## src/rtl/wish_pkg.sv

```systemverilog
// Shared definitions for the wish_* width converters: tag bit positions and FSM encodings.
package wish_pkg;

    localparam int TGC_FIRST_BIT = 0;
    localparam int TGC_LAST_BIT  = 1;

    typedef enum logic {
        ST_IDLE = 1'b0,
        ST_BUSY = 1'b1
    } state_t;

endpackage

```

## src/rtl/wish_skid.sv

```systemverilog
// One-entry registered skid buffer; passes through when empty and downstream is ready.
// in_rdy is a pure flop output (low only while the entry holds a word).
module wish_skid #(
    parameter int WIDTH = 8
) (
    input  logic             clk_i,
    input  logic             rst_i,
    input  logic             in_vld,
    output logic             in_rdy,
    input  logic [WIDTH-1:0] in_dat,
    output logic             out_vld,
    input  logic             out_rdy,
    output logic [WIDTH-1:0] out_dat
);

    logic             full;
    logic [WIDTH-1:0] hold_dat;

    always_ff @(posedge clk_i or negedge rst_i) begin
        if (!rst_i) begin
            full     <= 1'b0;
            hold_dat <= '0;
        end else if (!full && in_vld && !out_rdy) begin
            full     <= 1'b1;
            hold_dat <= in_dat;
        end else if (full && out_rdy) begin
            full     <= 1'b0;
        end
    end

    assign in_rdy  = !full;
    assign out_vld = full || in_vld;
    assign out_dat = full ? hold_dat : in_dat;

endmodule

```

## src/rtl/wish_unpack.sv

```systemverilog
// Splits one wide word into NUM_PACK narrow beats, moving first/last tag bits to the edge beats.
// 1 cycle accept-to-first-beat; WISH_UNPACK_SKID_EN adds a skid entry so s_stall_o is a flop output.
module wish_unpack
    import wish_pkg::*;
#(
    parameter int DATA_WIDTH    = 8,
    parameter int NUM_PACK      = 4,
    parameter int TGC_WIDTH     = 2,
    parameter int LITTLE_ENDIAN = 0
) (
    input  logic                           clk_i,
    input  logic                           rst_i,
    input  logic                           s_stb_i,
    input  logic                           s_cyc_i,
    input  logic [DATA_WIDTH*NUM_PACK-1:0] s_dat_i,
    input  logic [TGC_WIDTH-1:0]           s_tgc_i,
    output logic                           s_stall_o,
    output logic                           s_ack_o,
    output logic                           d_stb_o,
    output logic                           d_cyc_o,
    output logic [DATA_WIDTH-1:0]          d_dat_o,
    output logic [TGC_WIDTH-1:0]           d_tgc_o,
    input  logic                           d_ack_i
);

    localparam int WIDE_WIDTH = DATA_WIDTH * NUM_PACK;
    localparam int IDX_WIDTH  = (NUM_PACK > 1) ? $clog2(NUM_PACK) : 1;
    localparam logic [IDX_WIDTH-1:0] LAST_IDX = IDX_WIDTH'(NUM_PACK - 1);

    state_t                  state;
    state_t                  state_nxt;
    logic [IDX_WIDTH-1:0]    beat_idx;
    logic [WIDE_WIDTH-1:0]   shreg;
    logic [TGC_WIDTH-1:0]    tag_q;
    logic                    busy;
    logic                    final_beat;
    logic                    unp_rdy;
    logic                    ld_vld;
    logic                    load;
    logic                    in_acc;
    logic [WIDE_WIDTH-1:0]   ld_dat;
    logic [TGC_WIDTH-1:0]    ld_tgc;
    logic [DATA_WIDTH-1:0]   cur_slice;

    assign busy       = (state == ST_BUSY);
    assign final_beat = busy && (beat_idx == LAST_IDX) && d_ack_i;
    // The unpacker can take a new word when idle or while its last beat leaves.
    assign unp_rdy    = !busy || final_beat;
    assign load       = ld_vld && unp_rdy;

`ifdef WISH_UNPACK_SKID_EN
    logic                            skid_rdy;
    logic [WIDE_WIDTH+TGC_WIDTH-1:0] skid_out;

    wish_skid #(
        .WIDTH (WIDE_WIDTH + TGC_WIDTH)
    ) u_skid (
        .clk_i   (clk_i),
        .rst_i   (rst_i),
        .in_vld  (s_cyc_i && s_stb_i),
        .in_rdy  (skid_rdy),
        .in_dat  ({s_tgc_i, s_dat_i}),
        .out_vld (ld_vld),
        .out_rdy (unp_rdy),
        .out_dat (skid_out)
    );

    assign ld_dat    = skid_out[WIDE_WIDTH-1:0];
    assign ld_tgc    = skid_out[WIDE_WIDTH +: TGC_WIDTH];
    assign s_stall_o = !skid_rdy;
    assign in_acc    = s_cyc_i && s_stb_i && skid_rdy;
`else
    assign ld_vld    = s_cyc_i && s_stb_i;
    assign ld_dat    = s_dat_i;
    assign ld_tgc    = s_tgc_i;
    assign s_stall_o = !unp_rdy;
    assign in_acc    = load;
`endif

    always_ff @(posedge clk_i or negedge rst_i) begin
        if (!rst_i) begin
            state <= ST_IDLE;
        end else begin
            state <= state_nxt;
        end
    end

    always_comb begin
        state_nxt = state;
        case (state)
            ST_IDLE: if (load) state_nxt = ST_BUSY;
            ST_BUSY: if (final_beat) state_nxt = load ? ST_BUSY : ST_IDLE;
            default: state_nxt = ST_IDLE;
        endcase
    end

    always_ff @(posedge clk_i or negedge rst_i) begin
        if (!rst_i) begin
            s_ack_o  <= 1'b0;
            beat_idx <= '0;
            shreg    <= '0;
            tag_q    <= '0;
        end else begin
            s_ack_o <= in_acc;
            if (load) begin
                shreg    <= ld_dat;
                tag_q    <= ld_tgc;
                beat_idx <= '0;
            end else if (busy && d_ack_i) begin
                shreg    <= (LITTLE_ENDIAN != 0) ? (shreg >> DATA_WIDTH) : (shreg << DATA_WIDTH);
                beat_idx <= beat_idx + IDX_WIDTH'(1);
            end
        end
    end

    assign cur_slice = (LITTLE_ENDIAN != 0) ? shreg[DATA_WIDTH-1:0]
                                            : shreg[WIDE_WIDTH-1 -: DATA_WIDTH];

    assign d_stb_o = busy;
    assign d_cyc_o = busy;
    assign d_dat_o = busy ? cur_slice : '0;

    // User tag bits ride on every beat; first/last only on the edge beats.
    always_comb begin
        d_tgc_o = '0;
        if (busy) begin
            d_tgc_o                = tag_q;
            d_tgc_o[TGC_FIRST_BIT] = tag_q[TGC_FIRST_BIT] && (beat_idx == '0);
            d_tgc_o[TGC_LAST_BIT]  = tag_q[TGC_LAST_BIT] && (beat_idx == LAST_IDX);
        end
    end

endmodule

```

## config.mk

```make
export PLATFORM = ihp-sg13g2
export DESIGN_NAME = wish_unpack
export DESIGN_NICKNAME = d
export VERILOG_FILES = /design/src/rtl/wish_pkg.sv /design/src/rtl/wish_skid.sv /design/src/rtl/wish_unpack.sv
export SDC_FILE = /design/constraint.sdc
export NUM_CORES = 1
export LEC_CHECK = 0
export BUFFER_PORTS_ARGS = -buffer_cell sg13g2_buf_2
export CORE_MARGIN = 22
export CORE_UTILIZATION = 45
export DETAILED_ROUTE_END_ITERATION = 7
export PLACE_DENSITY = 0.67
export SLEW_MARGIN = 20
export SYNTH_ARGS = -nofsm -noshare
export SYNTH_HDL_FRONTEND = slang
export SYNTH_SLANG_ARGS = --single-unit
```

## constraint.sdc

```tcl
create_clock -name clk_i -period 1.25 [get_ports clk_i]
set_input_delay 0.25 -clock clk_i [delete_from_list [all_inputs] [get_ports clk_i]]
set_output_delay 0.25 -clock clk_i [all_outputs]
set_load 0.03 [all_outputs]
```

==> results, run 1 <==
- The run finished with clean final reports.
- The final HPWL from detailed placement is roughly 5300 microns.
- After layout, the minimum clock period comes to 1.14 ns.
- Summing all flip-flop and latch instances after layout gives 1860 sq um.
- The worst hold path class is in2reg.
- In the routed design, unresolved DRC markers number 0.
- The sum of Metal4 wire segment lengths after detailed routing is between 80 and 90 microns.
- From left edge to right edge, the die measures about 130 microns.
- The clock transition at the registers of the reported paths is roughly 0.040 ns.
- The pre-antenna-repair detailed-routing pass consisted of 4 iterations.
- The largest net degree at the start of global routing is 9.
- The relative slew slack is 0.888.
- The number of different library cells used by synthesis comes to 25.
- The insertion delay to the later sink of the worst-skew pair is around 0.22 ns.
- The cell area power density is between 1000 and 1500 nW/um^2.
- The clock arrives with 0.00458 ns of skew.
- The final worst slack is 0.114 ns.
- The total power after layout is roughly 4.4 mW.
- Data on the critical path is required at its endpoint by 1.00 ns.
- On the worst path, the slowest cell contributes a delay of 0.23 ns.
- The number of max-slew violations in the final report is 0.
- Summing all placed instances gives a cell area of 4050 sq um.
- The number of port buffers is 52.
- TritonCTS built the clock tree.
- The violation count after the first detailed-routing iteration is 104.
- In this run the worst path has a maximum fanout of 8.
- The signal on the critical path passes through buf_2, buf_2, and2_1, buf_2.
- The detail-routed net length per standard cell is between 20 and 25 microns.
- The repair_antennas step left the layout with diodes totalling 0.
- STA classifies the critical path startpoint as a register.
- The biggest area contributor in the post-synthesis netlist is sg13g2_dfrbpq_1.
- Setup repair after global routing left no endpoint under its margin.
- The number of fill cells in the layout is 460.
- The dominant synthesized flop cell is sg13g2_dfrbpq_1.
- The ratio of cells with drive above 1 in the final layout is 0.258.
- In this run the remaining antenna-violating nets after routing total 0.
- Counting every sink on the clock net gives 38.
- By area the synthesized netlist is led by sg13g2_dfrbpq_1 (52%), sg13g2_a221oi_1 (9.8%), sg13g2_inv_1 (8.8%), sg13g2_and3_1 (5.7%), sg13g2_and2_1 (4.3%).
- For this configuration, the core starts out at a cell density of 0.463.
- After routing the design area is 4200 sq um.
- At the worst endpoint, the arrival time is 0.89 ns.
- The cell area after synthesis is around 3600 sq um.
- The count of endpoints failing setup in the final report is 0.
- The total overflow reported by the global router is 0.
- The post-layout net count is 326.
- Setup slack on the worst reg-to-reg path comes out at between 0.15 and 0.2 ns.
- The worst slack after detailed placement is 0.102 ns.
- The proportion of netlist area held by the largest area contributor is 0.521.
- The tap cell count is 0.
- Wire segments on Metal3 add up to 2850 microns in the final route.
- The number of placed instances, taps included, is 276.
- The highest achievable clock rate is 880 MHz.
- During I/O placement, the number of pins put on the boundary was 53.
- The floorplan step defined a core boundary enclosing roughly 7700 sq um.
- In the final layout, the multi-input gates occupy roughly 1100 sq um.
- The total CTS buffers is 9.
- The kind of end point of the critical path is a primary output.
- The worst-case IR drop observed on VDD is 0.0120 V.
- The worst hold path depth is 3.
- The net count after synthesis is 251.
- For the final routed database, the setup TNS stands at 0 ns.
- The most numerous cell on the critical path is sg13g2_buf_2.
- The commonest cells after synthesis are sg13g2_inv_1 (58), sg13g2_dfrbpq_1 (38), sg13g2_a221oi_1 (24).
- The synthesized design contains 38 register bits.
- The share of the yosys chip area belonging to registers is 0.521.
- In the post-synthesis netlist, the cell with the most instances is sg13g2_inv_1.
- In the routed layout, each cell is associated on average with a via count of around 5.4.
- The number of antenna violations at the first check in global routing came to 0.
- The count of synthesis-stage warnings from yosys is 1.
- The first global-routing pass estimated 10400 microns of wire.
- The average instance area after synthesis is about 17 sq um.
- The tool flagged a number of max-cap violations equal to 0.
- The total number of vias is 1540.
- The number of failing hold endpoints at the final stage came to 0.
- The quantity of hold-fixing buffers added after cts is 0.
- The number of max-fanout violations in the final report is 0.
- The worst reg2reg path depth is 5.
- From synthesis to final layout, the design area changed by 17.5%.
- The root buffer cell is sg13g2_buf_4.
- The number of non-filler instances in the completed layout is 287.
- The routability-driven placement congestion ratio is approximately 0.49.
- The cell at the slowest stage of the critical path is sg13g2_dfrbpq_2.
- The total wire length is approximately 6500 microns.
- For this run, the total global-route usage over all layers was measured as 0.0535.
- Dividing the final minimum period by the clock period gives 0.909.
- The detailed router put a total of 3570 microns of wire on Metal2.
- The maximum buffer depth of the clock tree is 2.
- The analysis attributes to cell leakage a power of 240 nW.
- The vertical die dimension is 133 microns.
- The level count of the clock H-tree is 3.
- The critical path in this run is classified as reg2out.
- Synthesis handed over a netlist of 212 instances.
- The via count of the first global-routing pass is ~1600.
- At the pin with the least slew margin, the transition time is 0.281 ns.
- The floorplan step defined a die boundary enclosing about 18000 sq um.
- In this run the core area contains 23 standard-cell rows.
## path summary, 6_finish.rpt
path / from / end
worst max-delay path: d_cyc_o / d_dat_o[4]
worst min-delay path: s_dat_i[0] / shreg[0]
worst max register to register: beat_idx[1] / shreg[18]
worst min register to register: shreg[0] / shreg[0]
max in group asynchronous: rst_i / beat_idx[1]
min in group asynchronous: rst_i / shreg[13]
## flip-flops by register name, summed over array words and instances, names as in the netlist
signal,count
d_cyc_o,1
beat_idx,2
s_ack_o,1
shreg,32
tag_q,2
## power by group
group | internal (mW) | switching (mW)
clock | 0.268 | 0.260
sequential | 2.34 | 0.137
combinational | 0.593 | 0.765
total | 3.20 | 1.16
## cells by family after synthesis
| kind of cell | after synthesis | share of synthesized area |
|---|---|---|
| AO/OA/AOI/OAI | 43 | 0.147 |
| XOR/XNOR | 2 | 0.00813 |
| buffers and inverters | 74 | 0.157 |
| flip-flops | 38 | 0.521 |
| multiplexers | 2 | 0.0102 |
| AND/OR/NAND/NOR | 53 | 0.156 |
## area by class of cell
cell class              count  area share
inverters                  59      0.0834
clock buffers               9      0.0311
multi-input cells         100       0.274
flip-flops and latches     38       0.444
clock inverters             2     0.00259
repair buffers             79       0.166
## placed cells by master, fill, tap and decap left out, drive strengths merged
cell / n
buf: 88
inv: 61
dfrbpq: 38
a221oi: 24
and2: 17
and3: 16
nand3: 11
o21ai: 10
a21oi: 8
nand2: 3
mux2: 2
xor2: 1
a21o: 1
nor4: 1
nand2b: 1
and4: 1
nand3b: 1
xnor2: 1
nand4: 1
nor2b: 1
## what timing repair did
item	in CTS	in global routing
cloned	0	0
pin swaps	0	0
resized for setup	2	2
setup endpoints to repair	6	7
setup buffers	0	0
## per-stage QoR
step,util,hold slack [ns]
finish,0.544,0.199
global route,0.544,0.171
CTS,0.543,0.185
detailed placement,0.525,0.281
global placement,0.525,0.277
floorplan,-,0.267
## worst max-delay path, delay by kind of cell (launching register included)
family / cells / cell delay, ns
buffers and inverters: 3 / 0.35
DFF: 1 / 0.23
and+or+nand+nor: 1 / 0.10
## metal layers
| layer | up-vias | global-route usage | share of wire |
|---|---|---|---|
| Metal3 | 8 | 0.0832 | 0.44 |
| Metal1 | 885 | - | - |
| Metal5 | - | 0 | 0 |
| Metal4 | 0 | 0 | 0.013 |
| Metal2 | 647 | 0.137 | 0.55 |
Power figures use the tool's default switching activity.
==> run 2, diff against run 1 <==
--- a/config.mk
+++ b/config.mk
@@ -6,7 +6,7 @@
 export NUM_CORES = 1
 export LEC_CHECK = 0
 export BUFFER_PORTS_ARGS = -buffer_cell sg13g2_buf_2
-export CORE_MARGIN = 22
+export CORE_MARGIN = 17
 export CORE_UTILIZATION = 45
 export DETAILED_ROUTE_END_ITERATION = 7
 export PLACE_DENSITY = 0.67
==> run 2 against run 1 <==
  * Critical path depth stayed put
  * Total power is 0.53% higher
  * Global-route usage is 0.77 points higher
  * Via count is 0.71% higher
  * Cell count is 1.4% higher
  * Clock power hardly changed
  * Sequential cell count stayed put
  * Clock skew is 0.0020 ns lower
  * Non-clock buffer count is 4 higher
  * First-iteration DRC count is 34% lower
==> results, run 2 (synthesis gave the netlist of run 1 again) <==
- The cell area power density is 1030 nW/um^2.
- The overall track demand over capacity in global routing is 0.0612.
- For this run, the top clock speed supported by timing is 855 MHz.
- The level count of the clock H-tree is 3.
- Of the total power, the share spent switching nets is 0.266.
- The share of power burned in registers is 0.563.
- The min-delay analysis places its worst path in the category in2reg.
- Internal power comes to 3.22 mW.
- The worst slack after detailed placement is about 0.11 ns.
- Of the total power, the clock network draws 0.120.
- The worst-case vdd ir drop is slightly below 0.008 V.
- TritonCTS built the clock tree.
- The net switching power of the design is 1.17 mW.
- The maximum buffer depth of the clock tree is 2.
- At the worst endpoint, the required time is 1.00 ns.
- The kind of end point of the critical path is a primary output.
- The total number of vias is 1551.
- After clock tree synthesis, the flow added hold-fix buffers numbering 0.
- For the final database, setup skew stands at 0.00253 ns.
- Pin placement for this block handled 53 I/O pins.
- The routability-driven placement congestion ratio is 0.478.
- The number of antenna violations at the first check in global routing is 0.
- The length of the first detailed-routing pass in iterations is 4.
- During placement, the flow inserted port buffers numbering 52.
- Leaving out fill and tap cells, the most frequent cell in the layout is sg13g2_inv_1.
- The number of failing hold endpoints at the final stage came to 0.
- At the pin with the least slew margin, the transition time is 0.218 ns.
- The final worst slack is 0.0799 ns.
- The post-layout net count is 330.
- The detailed router put a total of 3500 microns of wire on Metal2.
- For this run, the number of standard cells in the final layout without fillers is 291.
- The portion of the clock cycle consumed by the worst path in the final layout is 0.936.
- The sum of Metal4 wire segment lengths after detailed routing is about 30 microns.
- For this block, the routed nets add up to 6320 microns of wire.
- The core region is 7720 sq um.
- Setup violations remaining at the end of the flow were counted as 0.
- The signal arrival time at the worst endpoint is 0.92 ns.
- In the final layout, the share of cells above drive strength 1 is 0.261.
- The largest net degree at the start of global routing is 9.
- The flow ran to the end, and the final reports show no timing, DRC or antenna violations.
- Across all register-to-register paths, the minimum setup slack is roughly 0.18 ns.
- The wire length of the first global-routing pass is approximately 10000 microns.
- The largest registers in the layout are shreg (32), beat_idx (2), tag_q (2).
- The final period demand of the worst path is 1.17 ns.
- The count of inserted antenna diode cells is 0.
- For this configuration, the core starts out at a cell density of 0.463.
- The analysis attributes to cell leakage a power of about 240 nW.
- After detailed routing, the number of remaining DRC violations is 0.
- Counting flops per register, the top entry is shreg.
- Using the TritonRoute via totals, the vias-per-cell ratio works out to 5.33.
- The vertical die dimension is ~120 microns.
- The number of max-slew violations in the final report is 0.
- After detailed routing, the average wire length per cell comes to 21.7 microns.
- The final HPWL from detailed placement is 4960 microns.
- The top cell types in the final layout, fill and taps aside, are sg13g2_inv_1 (59), sg13g2_buf_2 (57), sg13g2_dfrbpq_1 (37).
- The via count of the first global-routing pass was 1754.
- The die footprint is 15200 sq um.
- Hold timing on the final database bottoms out at a slack of 0.196 ns.
- The launching element type of the critical path is a register.
- In this run, CTS created clock tree buffers numbering 9.
- The routed design uses 2790 microns of Metal3 wire.
- The total overflow reported by the global router is 0.
- The share of power burned in combinational logic is 0.317.
- The number of nets with antenna violations after detailed routing is 0.
- In this run the tightest slew margin relative to its limit is 0.913.
- The register with the most flip-flops in the layout has 32 of them.
- The violation count after the first detailed-routing iteration is 69.
- The clock transition at the registers of the reported paths is about 0.04 ns.
- The start-to-end type of the worst setup path is reg2out.
- The tree built by TritonCTS fans out to 38 sinks.
- Relative to the synthesized area, the layout overhead comes to 18.6%.
- The flow inserted 0 tap cells.
- The largest driver fanout on the critical path is 8.
- The reported max-cap violation count is 0.
- The number of max-fanout violations in the final report is 0.
- The cell count after placement is 280.
- The die outline width is 123 microns.
- The floorplan row count is 23.
- The setup TNS is 0 ns.
- The root buffer cell is sg13g2_buf_4.
- The insertion delay to the later sink of the worst-skew pair is 0.22 ns.
[run 2: cell types whose count changed in the layout (fill, tap and decap cells not counted)]
cell,delta
sg13g2_nor4_2,+1
sg13g2_buf_4,+2
sg13g2_inv_2,+1
sg13g2_buf_1,+4
sg13g2_buf_2,-1
sg13g2_nor4_1,-1
sg13g2_inv_1,-1
sg13g2_buf_8,-1
[run 2: power groups by stage]
stage	logic [mW]	registers, mW	clock network [mW]
after CTS	1.39	2.47	0.545
after global placement	1.36	2.47	0
after global routing	1.58	2.50	0.589
after detailed placement	1.38	2.48	0
final	1.39	2.47	0.526
after floorplan	0.989	2.48	0
[run 2: layout make-up]
class	count	area, sq um
inverters	59	352
repair buffers	83	720
multi-input cells	100	1160
clock inverters	2	10.9
clock buffers	9	131
fillers	440	3480
flip-flops and latches	38	1860
[run 2: metal layers]
metal | track usage | vias up | part of all wire
Metal5 | 0 | - | 0
Metal2 | 0.157 | 651 | 0.55
Metal4 | 0 | 0 | 0.0047
Metal1 | - | 889 | -
Metal3 | 0.0956 | 11 | 0.44
[run 2: final timing paths]
path / from / to / depth (start not counted)
min: s_dat_i[5] / shreg[5] / 3
max reg2reg: beat_idx[1] / shreg[31] / 5
max in group asynchronous: rst_i / shreg[25] / 3
max: d_cyc_o / d_tgc_o[0] / 4
min reg2reg: shreg[4] / shreg[4] / 2
min in group asynchronous: rst_i / shreg[15] / 1
[run 2: critical path, stage by stage, from the launching register on]
cell             delay, ns
sg13g2_dfrbpq_2       0.21
sg13g2_buf_4          0.12
sg13g2_inv_2          0.06
sg13g2_nor4_2         0.16
sg13g2_buf_2          0.15
[run 2: timing repair]
| action | CTS | global route |
|---|---|---|
| gates resized for setup | 3 | 4 |
| endpoints found under the setup margin | 9 | 5 |
| setup buffers | 0 | 0 |
[run 2: stage by stage]
step                      instance area [sq um]   util  power, mW
final                                      4240  0.549       4.38
after global routing                       4240  0.549       4.66
after CTS                                  4220  0.547       4.40
after detailed placement                   4070  0.527       3.86
after global placement                     4070  0.527       3.83
after floorplan                            3570      -       3.47
